==> src/rtl/fetch_queue.sv <==
// fetch_queue: instruction queue between the fetch_b stage and decode.
//
// Captures each non-bubble fetch_b slot {pc, instr, exc} and presents one
// registered instruction per cycle to decode. An empty queue is bypassed, so
// the fetch-to-decode latency is one cycle. Fetch is throttled through
// fetch_stall early enough that the two fetches already in flight still fit.
//
// Ports:
//   clk, rst          clock, asynchronous active-high reset
//   clk_en            global enable; low freezes every register
//   stall             decode stall; output registers hold, enqueue continues
//   flush             redirect; drops queued and incoming instructions
//   bubble_in         fetch_b slot empty
//   pc_in, exc_in     fetch_b pc and exception code (0 = none)
//   instr_in          memory read data for pc_in, same cycle
//   fetch_stall       stall request to fetch_a/fetch_b (from count only)
//   bubble_out        registered: no instruction for decode
//   pc_out, instr_out, exc_out  registered instruction to decode
//   overflow          sticky: enqueue attempted while full
module fetch_queue #(
  parameter int DEPTH = 4,
  parameter int PTR_W = 2
) (
  input  logic        clk,
  input  logic        rst,
  input  logic        clk_en,
  input  logic        stall,
  input  logic        flush,
  input  logic        bubble_in,
  input  logic [31:0] pc_in,
  input  logic [7:0]  exc_in,
  input  logic [31:0] instr_in,
  output logic        fetch_stall,
  output logic        bubble_out,
  output logic [31:0] pc_out,
  output logic [31:0] instr_out,
  output logic [7:0]  exc_out,
  output logic        overflow
);

  localparam logic [PTR_W:0] FULL_CNT  = (PTR_W+1)'(DEPTH);
  // Two free slots are kept for the fetch_a/fetch_b pair still in flight.
  localparam logic [PTR_W:0] STALL_CNT = (PTR_W+1)'(DEPTH - 2);

  // Entry layout: {pc[71:40], instr[39:8], exc[7:0]}
  logic [71:0]      mem_q [DEPTH];

  logic [PTR_W-1:0] rd_ptr_q, rd_ptr_d;
  logic [PTR_W-1:0] wr_ptr_q, wr_ptr_d;
  logic [PTR_W:0]   count_q, count_d;
  logic             bubble_q, bubble_d;
  logic [31:0]      pc_q, pc_d;
  logic [31:0]      instr_q, instr_d;
  logic [7:0]       exc_q, exc_d;
  logic             overflow_q, overflow_d;

  logic        enq, can_out, empty, full;
  logic        deq, bypass, enq_store, ovf_set;
  logic [71:0] head;

  assign empty   = (count_q == '0);
  assign full    = (count_q == FULL_CNT);
  assign enq     = clk_en & ~flush & ~bubble_in;
  assign can_out = clk_en & ~flush & ~stall;
  assign deq     = can_out & ~empty;
  assign bypass  = can_out & empty & enq;
  // A full queue still accepts a word when the head leaves in the same cycle.
  assign enq_store = enq & ~bypass & (~full | deq);
  assign ovf_set   = enq & ~bypass & full & ~deq;
  assign head      = mem_q[rd_ptr_q];

  assign fetch_stall = (count_q >= STALL_CNT);
  assign bubble_out  = bubble_q;
  assign pc_out      = pc_q;
  assign instr_out   = instr_q;
  assign exc_out     = exc_q;
  assign overflow    = overflow_q;

  always_comb begin
    rd_ptr_d   = rd_ptr_q;
    wr_ptr_d   = wr_ptr_q;
    count_d    = count_q;
    bubble_d   = bubble_q;
    pc_d       = pc_q;
    instr_d    = instr_q;
    exc_d      = exc_q;
    overflow_d = overflow_q | ovf_set;

    if (clk_en) begin
      if (flush) begin
        count_d  = '0;
        rd_ptr_d = wr_ptr_q;
        bubble_d = 1'b1;
      end else begin
        if (enq_store) wr_ptr_d = wr_ptr_q + PTR_W'(1);
        if (deq)       rd_ptr_d = rd_ptr_q + PTR_W'(1);

        case ({enq_store, deq})
          2'b10:   count_d = count_q + (PTR_W+1)'(1);
          2'b01:   count_d = count_q - (PTR_W+1)'(1);
          default: count_d = count_q;
        endcase

        // Excepting entries reach decode as a NOP carrying the code.
        if (deq) begin
          bubble_d = 1'b0;
          pc_d     = head[71:40];
          instr_d  = (head[7:0] != 8'd0) ? 32'd0 : head[39:8];
          exc_d    = head[7:0];
        end else if (bypass) begin
          bubble_d = 1'b0;
          pc_d     = pc_in;
          instr_d  = (exc_in != 8'd0) ? 32'd0 : instr_in;
          exc_d    = exc_in;
        end else if (!stall) begin
          // Empty queue and nothing arriving: keep the old payload visible.
          bubble_d = 1'b1;
        end
      end
    end
  end

  always_ff @(posedge clk or posedge rst) begin
    if (rst) begin
      rd_ptr_q   <= '0;
      wr_ptr_q   <= '0;
      count_q    <= '0;
      bubble_q   <= 1'b1;
      pc_q       <= '0;
      instr_q    <= '0;
      exc_q      <= '0;
      overflow_q <= 1'b0;
    end else begin
      rd_ptr_q   <= rd_ptr_d;
      wr_ptr_q   <= wr_ptr_d;
      count_q    <= count_d;
      bubble_q   <= bubble_d;
      pc_q       <= pc_d;
      instr_q    <= instr_d;
      exc_q      <= exc_d;
      overflow_q <= overflow_d;
    end
  end

  // Storage carries no reset; validity is tracked by the pointers and count.
  always_ff @(posedge clk) begin
    if (enq_store) mem_q[wr_ptr_q] <= {pc_in, instr_in, exc_in};
  end

endmodule

==> config.mk <==
export PLATFORM = ihp-sg13g2
export DESIGN_NAME = fetch_queue
export DESIGN_NICKNAME = d
export VERILOG_FILES = /design/src/rtl/fetch_queue.sv
export SDC_FILE = /design/constraint.sdc
export NUM_CORES = 1
export LEC_CHECK = 0
export BUFFER_PORTS_ARGS = -buffer_cell sg13g2_buf_2
export CAP_MARGIN = 20
export CORE_MARGIN = 17
export CORE_UTILIZATION = 30
export CTS_CLUSTER_DIAMETER = 120
export DETAILED_ROUTE_END_ITERATION = 7
export PLACE_DENSITY_LB_ADDON = 0.3
export SKIP_LAST_GASP = 1
export SLEW_MARGIN = 20
export SYNTH_ARGS = -nofsm -noshare
export SYNTH_HDL_FRONTEND = slang
export SYNTH_SLANG_ARGS = --single-unit
==> constraint.sdc <==
create_clock -name clk -period 2.1 [get_ports clk]
set_clock_uncertainty 0.15 [all_clocks]
set_input_delay 0.21 -clock clk [delete_from_list [all_inputs] [get_ports clk]]
set_output_delay 0.21 -clock clk [all_outputs]
set_load 0.02 [all_outputs]
==> summary.log, run 1 <==
qor: timing.max_slew.worst_pin.slew 620 ps
qor: grt.antenna_found_initial 0
qor: clock_network.cts.sinks 369
qor: critical_path.crit_path_cell_chain dlygate4sd3_1 > buf_2 > nor4_1 > and2_1 > buf_8 > buf_1 > and2_1 > o21ai_1 > a21oi_1
qor: placed_design.io_buffers 152
qor: grt.first_global_vias 12.0k
qor: layout.post_route_cells_drive_above_1_share 0.146
qor: detailed_routing.routed-via-count 10.6k
qor: pwr.power 27700 µW
qor: clock_network.cts-root-buf buf_16
qor: timing.fmax 0.528 GHz
qor: die.floorplan.die_area 125000 µm²
qor: placed_design.dpl_worst_slack 87.9 ps
qor: placed_design.hpwlAfterDp 45700 µm
qor: grt.grt_max_degree 9
qor: pwr.power_density 723 nW/µm²
qor: synthesis.yosysWarningCount 1
qor: clock_network.cts-root-to-sink-buffers 3
qor: detailed_routing.drt_pass1_iterations 4
qor: synthesis.synthFlopType dfrbpq_1
qor: placed_design.place_inst 1727
qor: clock_network.post_cts.repair.setup_buffers 0
qor: detailed_routing.routed_wire_length_per_instance 32.2 µm
qor: timing.maxSlewHeadroom 0.753
qor: timing.min_period 1890 ps
qor: layout.layout_commonest_cell dfrbpq_1
qor: die.die_w 354 µm
qor: synthesis.synth_area_per_cell 25.0 µm²
qor: grt.grt_use_total 0.0618
qor: clock_network.clkLatencyLatePin 280 ps
qor: timing.slew_violations 0
qor: timing.setup_tns 0 ps
qor: pwr.vdd_drop_max 0.00713 V
qor: detailed_routing.drt_iter0_drc 383
qor: pwr.power_leakage 4.23 µW
qor: layout.final_cell_mix 369 x dfrbpq_1, 293 x mux2_1, 288 x tiehi
qor: synthesis.yosys_register_bits 369
qor: layout.n_fill_cell 6085
qor: die.floorplan.io_pins 153
qor: synthesis.postSynthCellCount 1231
qor: timing.final_hold_viol_count 0
qor: timing.pins_over_their_fanout_limit 0
qor: die.tapCellCount 0
qor: flow_run.max-cap-violations 0
qor: critical_path.critical_path.most_common_cell and2_1
qor: detailed_routing.viasPerCell 5.73
qor: detailed_routing.drt.antenna.violating_nets 0
qor: clock_network.clock_tree_from_tritoncts done
qor: critical_path.cp-start-kind input pin
qor: timing.setup_slack 208 ps
qor: timing.rsz0062_at_grt false
qor: timing.setup_viol_count_final 0
qor: layout.antenna_cell_count 0
qor: outcome.status completed
qor: critical_path.path_max_fanout 8
qor: clock_network.htree_levels 3
qor: timing.whs 44.5 ps
qor: die.rows 84
qor: placed_design.place_congestion 0.521
qor: critical_path.critical-path-max-stage-delay 390 ps
qor: timing.fraction_of_the_cycle_the_final_worst_path_needs 0.901
qor: min_path.worstHoldPathType input pin to flop
qor: clock_network.cts-buffers-inserted 56
qor: critical_path.timing.critical_path.max_delay_family simple AND/OR/NAND/NOR gates
qor: critical_path.cp_slowest_cell dlygate4sd3_1
qor: grt.grt_first_pass_wirelength 89600 µm
qor: critical_path.critPathBufInv 4
qor: synthesis.ys_seq_area_frac 0.588
qor: layout.instances_no_fill 1853
qor: detailed_routing.drt_wl_total 59700 µm
qor: critical_path.crit_path_end_kind flop
qor: die.initial_utilization 0.303
qor: critical_path.path_class input pin to flop
qor: layout.layout.nets 1930
qor: synthesis.ys_types 30
qor: detailed_routing.drc 0
qor: critical_path.critical_path_required 2100 ps
qor: critical_path.worstPathArrival 1900 ps
qor: die.dieHeight 354 µm
qor: clock_network.clk_pin_slew_worst_paths 20 ps
qor: synthesis.synth.cell_area 30800 µm²
qor: die.coreArea 102000 µm²
qor: grt.globalRoute.totalOverflow 0
qor: layout.area_growth_from_synthesis_to_final_layout 24.5%
[state kept, by name, summed over array words and instances, names as in the netlist]
register    count
wr_ptr_q        2
exc_out         8
count_q         3
pc_out         32
overflow        1
mem_q         288
bubble_out      1
instr_out      32
rd_ptr_q        2
[synth_stat cells (3+ instances only)]
master / count / area share
mux2_1: 293 / 0.17
o21ai_1: 76 / 0.022
dfrbpq_1: 369 / 0.59
buf_8: 17 / 0.013
nor4_1: 3 / 0.0011
mux4_1: 71 / 0.088
a21oi_1: 72 / 0.021
nor2b_1: 3 / 0.00089
nand2_1: 52 / 0.012
buf_4: 10 / 0.0047
nor2_1: 41 / 0.0097
and2_1: 73 / 0.022
buf_2: 21 / 0.0062
nand2b_1: 3 / 0.00089
nand4_1: 35 / 0.012
buf_1: 57 / 0.013
nor3_1: 4 / 0.0012
nand3_1: 6 / 0.0018
inv_1: 10 / 0.0018
[final cells by class]
type	instances	area, µm²	share of cell area
Timing Repair Buffer	381	3980	0.104
Inverter	10	54.4	0.00142
Sequential cell	369	18100	0.472
Tie cell	288	2090	0.0546
Clock inverter	1	5.44	0.000142
Clock buffer	58	2630	0.0687
Multi-Input combinational cell	746	11500	0.299
[cells by family after synthesis]
kind of cell	after synthesis	share of synthesized area
multiplexers	364	0.261
flip-flops	369	0.588
XOR/XNOR	3	0.00142
AO/OA/AOI/OAI	151	0.0448
other	1	0.000236
AND/OR/NAND/NOR	228	0.0657
buffers and inverters	115	0.0392
[power breakdown]
part / total (µW) / switching [µW] / internal [µW]
registers: 15200 / 1150 / 14100
logic: 6350 / 2700 / 3660
clock network: 6110 / 2090 / 4020
[worst paths after layout]
| path | startpoint | endpoint | slack, ps | depth (start not counted) |
|---|---|---|---|---|
| min in group asynchronous | rst | pc_out[20]$_DFFE_PP0P_ | 380 | 3 |
| worst min-delay path | instr_in[6] | mem_q[0][14]$_DFFE_PP_ | 40 | 2 |
| worst min register to register | overflow$_DFF_PP0_ | overflow$_DFF_PP0_ | 150 | 1 |
| worst max register to register | rd_ptr_q[0]$_DFFE_PP0P_ | instr_out[30]$_DFFE_PP0P_ | 210 | 7 |
| worst max-delay path | exc_in[0] | instr_out[30]$_DFFE_PP0P_ | 210 | 9 |
| max in group asynchronous | rst | pc_out[7]$_DFFE_PP0P_ | 1040 | 4 |
[metal layers]
layer   vias to the layer above  wire length [µm]  global-route usage
Metal3                      103             31900               0.122
Metal1                     5776                 -                   -
Metal5                        -                 0                   0
Metal2                     4730             27300               0.125
Metal4                        0               556                   0
[timing repair]
item | CTS | global route
hold buffers | 66 | 1
endpoints found under the hold margin | 263 | 1
endpoints found under the setup margin | 0 | 0
gates resized for setup | 0 | 0
[per-stage QoR]
stage / instance area [µm²] / util
after CTS: 38300 / 0.377
final: 38300 / 0.377
after floorplan: 32800 / -
after global routing: 38300 / 0.377
after global placement: 34600 / 0.341
after detailed placement: 34600 / 0.341
Power figures use the tool's default switching activity.
==> run 2: changes to the inputs <==
Settings changed: RECOVER_POWER set to 100.
==> run 2 against run 1 <==
Net effect:
- global-route usage unchanged
- hold slack got worse by 2.4 ps
- first-iteration DRC count increased by 2.6%
- sequential share of layout area increased by 0.31 points
- worst setup slack got worse by 3.7 ps
- count of clock-buffer cells in the layout unchanged
- total power decreased by 0.56%
- non-clock buffer count unchanged
- final cell count unchanged
- utilization decreased by 0.25 points
- critical path type is now flop to flop
==> summary.log, run 2 (synthesis gave the netlist of run 1 again) <==
qor: timing.setup_slack 204 ps
qor: critical_path.r2r-start rd_ptr_q[0]$_DFFE_PP0P_
qor: clock_network.post_cts.repair.setup_buffers 0
qor: clock_network.cts-root-buf buf_16
qor: die.coreArea 102000 µm²
qor: die.initial_utilization 0.303
qor: layout.final_cell_mix 369 x dfrbpq_1, 293 x mux2_1, 288 x tiehi
qor: layout.top_register mem_q
qor: clock_network.clkLatencyLatePin 280 ps
qor: layout.instances_no_fill 1853
qor: detailed_routing.routed-via-count 10.6k
qor: critical_path.crit_path_end_kind flop
qor: placed_design.place_congestion 0.521
qor: critical_path.r2r.worst_path.cells 7
qor: timing.final_hold_viol_count 0
qor: pwr.power_density 724 nW/µm²
qor: layout.multiInputGateArea 11400 µm²
qor: timing.max_slew.worst_pin.slew 597 ps
qor: detailed_routing.drt.antenna.violating_nets 0
qor: layout.ff_latch_area 18100 µm²
qor: detailed_routing.routed_wire_length_per_instance 32.2 µm
qor: detailed_routing.drc 0
qor: layout.finish.instance_area 38000 µm²
qor: critical_path.critical_path_required 2100 ps
qor: layout.largest_register_ffs 288
qor: layout.n_fill_cell 6133
qor: timing.fmax 0.527 GHz
qor: layout.layout_commonest_cell dfrbpq_1
qor: clock_network.cts-buffers-inserted 56
qor: timing.min_period 1900 ps
qor: detailed_routing.drt_pass1_iterations 4
qor: critical_path.path_class flop to flop
qor: timing.slew_violations 0
qor: grt.antenna_found_initial 0
qor: grt.grt_use_total 0.0618
qor: grt.first_global_vias 12.0k
qor: timing.pins_over_their_fanout_limit 0
qor: detailed_routing.viasPerCell 5.73
qor: timing.fraction_of_the_cycle_the_final_worst_path_needs 0.903
qor: layout.antenna_cell_count 0
qor: die.rows 84
qor: critical_path.reg2reg_to instr_out[30]$_DFFE_PP0P_
qor: timing.maxSlewHeadroom 0.762
qor: clock_network.cts.sinks 369
qor: die.tapCellCount 0
qor: die.dieHeight 354 µm
qor: critical_path.critPathLaunch rd_ptr_q[0]$_DFFE_PP0P_
qor: critical_path.rrSetupSlack 200 ps
qor: timing.setup_tns 0 ps
qor: flow_run.max-cap-violations 0
qor: placed_design.dpl-instance-area 34600 µm²
qor: detailed_routing.drt_iter0_drc 393
qor: outcome.status completed
qor: layout.post_route_cells_drive_above_1_share 0.0939
qor: placed_design.io_buffers 152
qor: pwr.vdd_drop_max 0.00692 V
qor: min_path.worstHoldPathType input pin to flop
qor: placed_design.dpl_worst_slack 87.9 ps
qor: pwr.power_leakage 4.23 µW
qor: die.die_w 354 µm
qor: clock_network.cts-root-to-sink-buffers 3
qor: clock_network.clk_pin_slew_worst_paths 30 ps
qor: timing.rsz0062_at_grt false
qor: clock_network.clock_tree_from_tritoncts done
qor: clock_network.htree_levels 3
qor: critical_path.path_max_fanout 8
qor: critical_path.cp-start-kind flop
qor: detailed_routing.drt_wl_total 59600 µm
qor: grt.grt_first_pass_wirelength 89600 µm
qor: grt.globalRoute.totalOverflow 0
qor: layout.area_growth_from_synthesis_to_final_layout 23.7%
qor: clock_network.postCtsResizedCells 0
qor: layout.layout.nets 1930
qor: placed_design.place_inst 1727
qor: die.floorplan.io_pins 153
qor: timing.setup_viol_count_final 0
qor: critical_path.critPathCapture instr_out[30]$_DFFE_PP0P_
qor: placed_design.hpwlAfterDp 45700 µm
qor: grt.grt_max_degree 9
qor: critical_path.worstPathArrival 1900 ps
qor: die.floorplan.die_area 125000 µm²
run 2: area by class of cell:
cell class                      count  area share
Clock inverter                      1    0.000143
Inverter                           10     0.00143
Clock buffer                       58      0.0692
Timing Repair Buffer              381      0.0985
Sequential cell                   369       0.475
Multi-Input combinational cell    746       0.301
Tie cell                          288      0.0549
run 2: how the worst min path moves through the flow:
stage	from	to	slack, ps	cells past startpoint
6_report	instr_in[6]	mem_q[0][14]$_DFFE_PP_	40	2
5_1_grt	exc_in[6]	mem_q[2][6]$_DFFE_PP_	8	2
4_1_cts	exc_in[6]	mem_q[2][6]$_DFFE_PP_	3	2
3_5_place_dp	overflow$_DFF_PP0_	overflow$_DFF_PP0_	140	1
3_3_place_gp	overflow$_DFF_PP0_	overflow$_DFF_PP0_	140	1
2_1_floorplan	mem_q[1][2]$_DFFE_PP_	mem_q[1][2]$_DFFE_PP_	150	1
run 2: timing repair:
| item | in CTS | in global routing |
|---|---|---|
| hold buffers | 66 | 1 |
| setup endpoints to repair | 0 | 0 |
| endpoints found under the hold margin | 263 | 1 |
run 2: power breakdown:
part	internal (µW)	total [µW]	switching (µW)
sequential	14100	15200	1130
clock	4020	6110	2090
combinational	3520	6210	2690
total	21600	27500	5920
run 2: through the flow:
step / util / power, µW / hold WS (ps)
after detailed placement: 0.341 / 21600 / 141
after floorplan: - / 19600 / 149
after global placement: 0.341 / 21500 / 145
after global routing: 0.375 / 28700 / 8.48
final: 0.375 / 27500 / 42.1
after CTS: 0.377 / 27900 / 3.00
run 2: routing by layer:
layer | part of all wire | track usage | wire length (µm) | up-vias
Metal1 | - | - | - | 5778
Metal2 | 0.46 | 0.125 | 27100 | 4748
Metal3 | 0.53 | 0.122 | 31900 | 90
Metal4 | 0.010 | 0 | 613 | 0
Metal5 | 0 | 0 | 0 | -
run 2: worst max-delay path, stage by stage (launching register included):
cell      delay (ps)
dfrbpq_1         340
buf_1            250
mux4_1           340
nor2_1           110
buf_4            150
buf_1            170
nand4_1          160
a21oi_1          100
==> run 3: changes to the inputs <==
Settings changed: CORE_MARGIN 17 to not set.
==> run 3 against run 2 <==
Net effect:
- routed wire length rose by 0.37%
- via count rose by 0.50%
- hold slack got worse by 1.3 ps
- worst setup slack got worse by 23 ps
- count of clock-buffer cells in the layout did not move
- die area rose by 0.57%
- final cell count rose by 0.38%
- utilization rose by 0.068 points
- critical path type unchanged
==> summary.log, run 3 (synthesis gave the netlist of run 1 again) <==
qor: outcome.status completed
qor: detailed_routing.routed_wire_length_per_instance 32.2 µm
qor: die.die_w 355 µm
qor: placed_design.place_congestion 0.511
qor: timing.final_hold_viol_count 0
qor: critical_path.crit_path_end_kind flop
qor: grt.grt_use_total 0.0618
qor: grt.grt_max_degree 9
qor: clock_network.cts-root-to-sink-buffers 3
qor: die.tapCellCount 0
qor: die.floorplan.io_pins 153
qor: timing.fmax 0.521 GHz
qor: min_path.worstHoldPathType input pin to flop
qor: layout.post_route_cells_drive_above_1_share 0.0952
qor: timing.setup_tns 0 ps
qor: timing.max_slew.worst_pin.slew 443 ps
qor: placed_design.dpl-instance-area 34700 µm²
qor: grt.antenna_found_initial 0
qor: grt.globalRoute.totalOverflow 0
qor: timing.rsz0062_at_grt false
qor: placed_design.io_buffers 152
qor: timing.fraction_of_the_cycle_the_final_worst_path_needs 0.914
qor: placed_design.hpwlAfterDp 45900 µm
qor: pwr.power_density 723 nW/µm²
qor: die.floorplan.die_area 126000 µm²
qor: flow_run.max-cap-violations 0
qor: layout.top_register mem_q
qor: die.rows 84
qor: detailed_routing.routed-via-count 10.7k
qor: timing.whs 40.7 ps
qor: pwr.power_leakage 4.23 µW
qor: critical_path.path_max_fanout 8
qor: grt.metal2_usage 0.125
qor: detailed_routing.drt.antenna.violating_nets 0
qor: detailed_routing.drt_iter0_drc 328
qor: timing.min_period 1920 ps
qor: layout.final_core_util 0.375
qor: layout.final_cell_mix 369 x dfrbpq_1, 293 x mux2_1, 288 x tiehi
qor: detailed_routing.drt_pass1_iterations 4
qor: layout.layout_commonest_cell dfrbpq_1
qor: timing.pins_over_their_fanout_limit 0
qor: clock_network.clock_tree_from_tritoncts done
qor: detailed_routing.drc 0
qor: layout.finish.instance_area 38100 µm²
qor: grt.busiest_layer Metal2
qor: pwr.power 27600 µW
qor: die.initial_utilization 0.303
qor: timing.setup_viol_count_final 0
qor: layout.n_fill_cell 6135
qor: clock_network.cts.sinks 369
qor: die.dieHeight 355 µm
qor: detailed_routing.viasPerCell 5.74
qor: grt.metal4_usage 0
qor: critical_path.path_class flop to flop
qor: critical_path.cp-start-kind flop
qor: clock_network.htree_levels 3
qor: grt.grt_use_metal3 0.121
qor: detailed_routing.drt_wl_total 59800 µm
qor: clock_network.cts-root-buf buf_16
qor: timing.slew_violations 0
qor: layout.largest_register_ffs 288
qor: pwr.vdd_drop_max 0.0101 V
qor: layout.area_growth_from_synthesis_to_final_layout 23.9%
qor: grt.grt_first_pass_wirelength 89900 µm
qor: clock_network.clk_pin_slew_worst_paths 20 ps
qor: critical_path.worstPathArrival 1930 ps
qor: clock_network.cts-buffers-inserted 56
qor: grt.first_global_vias 12.0k
qor: die.coreArea 102000 µm²
qor: clock_network.post_cts.repair.setup_buffers 0
qor: clock_network.clkLatencyLatePin 280 ps
qor: timing.maxSlewHeadroom 0.823
qor: layout.antenna_cell_count 0
qor: layout.layout.nets 1937
qor: critical_path.critical_path_required 2110 ps
[run 3: cell count changes in the layout (fill, tap and decap cells not counted), sizes merged]
cell / before / now
buf: 372 / 379
[run 3: per-stage QoR]
stage	worst slack [ps]	std cells
2_1_floorplan	128	1518
3_3_place_gp	84.2	1732
6_report	180	1860
4_1_cts	151	1860
3_5_place_dp	84.2	1734
5_1_grt	56.0	1860
[run 3: power breakdown]
part           switching, µW  internal, µW
sequential              1140         14100
clock                   2090          4020
combinational           2700          3520
[run 3: cell type report]
class	count	area (µm²)	area share
inverters	10	54.4	0.00143
flip-flops and latches	369	18100	0.474
clock inverters	1	5.44	0.000143
repair buffers	388	3800	0.0998
clock buffers	58	2630	0.0690
tie cells	288	2090	0.0548
multi-input cells	746	11500	0.300
[run 3: per-layer routing]
| layer | wire (µm) | part of all wire |
|---|---|---|
| Metal2 | 27300 | 0.46 |
| Metal3 | 32200 | 0.54 |
| Metal4 | 338 | 0.0056 |
| Metal5 | 0 | 0 |
[run 3: worst paths after layout]
kind / from / end / slack [ps] / depth (start not counted)
setup / recovery: count_q[0]$_DFFE_PP0P_ / mem_q[1][20]$_DFFE_PP_ / 180 / 8
setup reg to reg: count_q[0]$_DFFE_PP0P_ / mem_q[1][20]$_DFFE_PP_ / 180 / 8
hold / removal: pc_in[26] / mem_q[1][66]$_DFFE_PP_ / 40 / 2
max in group asynchronous: rst / instr_out[12]$_DFFE_PP0P_ / 960 / 4
min in group asynchronous: rst / pc_out[3]$_DFFE_PP0P_ / 340 / 2
hold reg to reg: bubble_out$_DFFE_PP1P_ / bubble_out$_DFFE_PP1P_ / 140 / 2
[run 3: critical path, stage by stage (launching register included)]
cell      delay, ps
dfrbpq_1        240
nor2_1           90
nand2_1          70
nor2_1           80
nor4_1          280
nor2b_1         240
buf_8           140
buf_1           290
mux2_1          230
[run 3: timing repair]
action | 4_1_cts | 5_1_grt
setup endpoints to repair | 0 | 2
resized for setup | 0 | 2
hold buffers | 67 | 0
hold endpoints to repair | 263 | 0
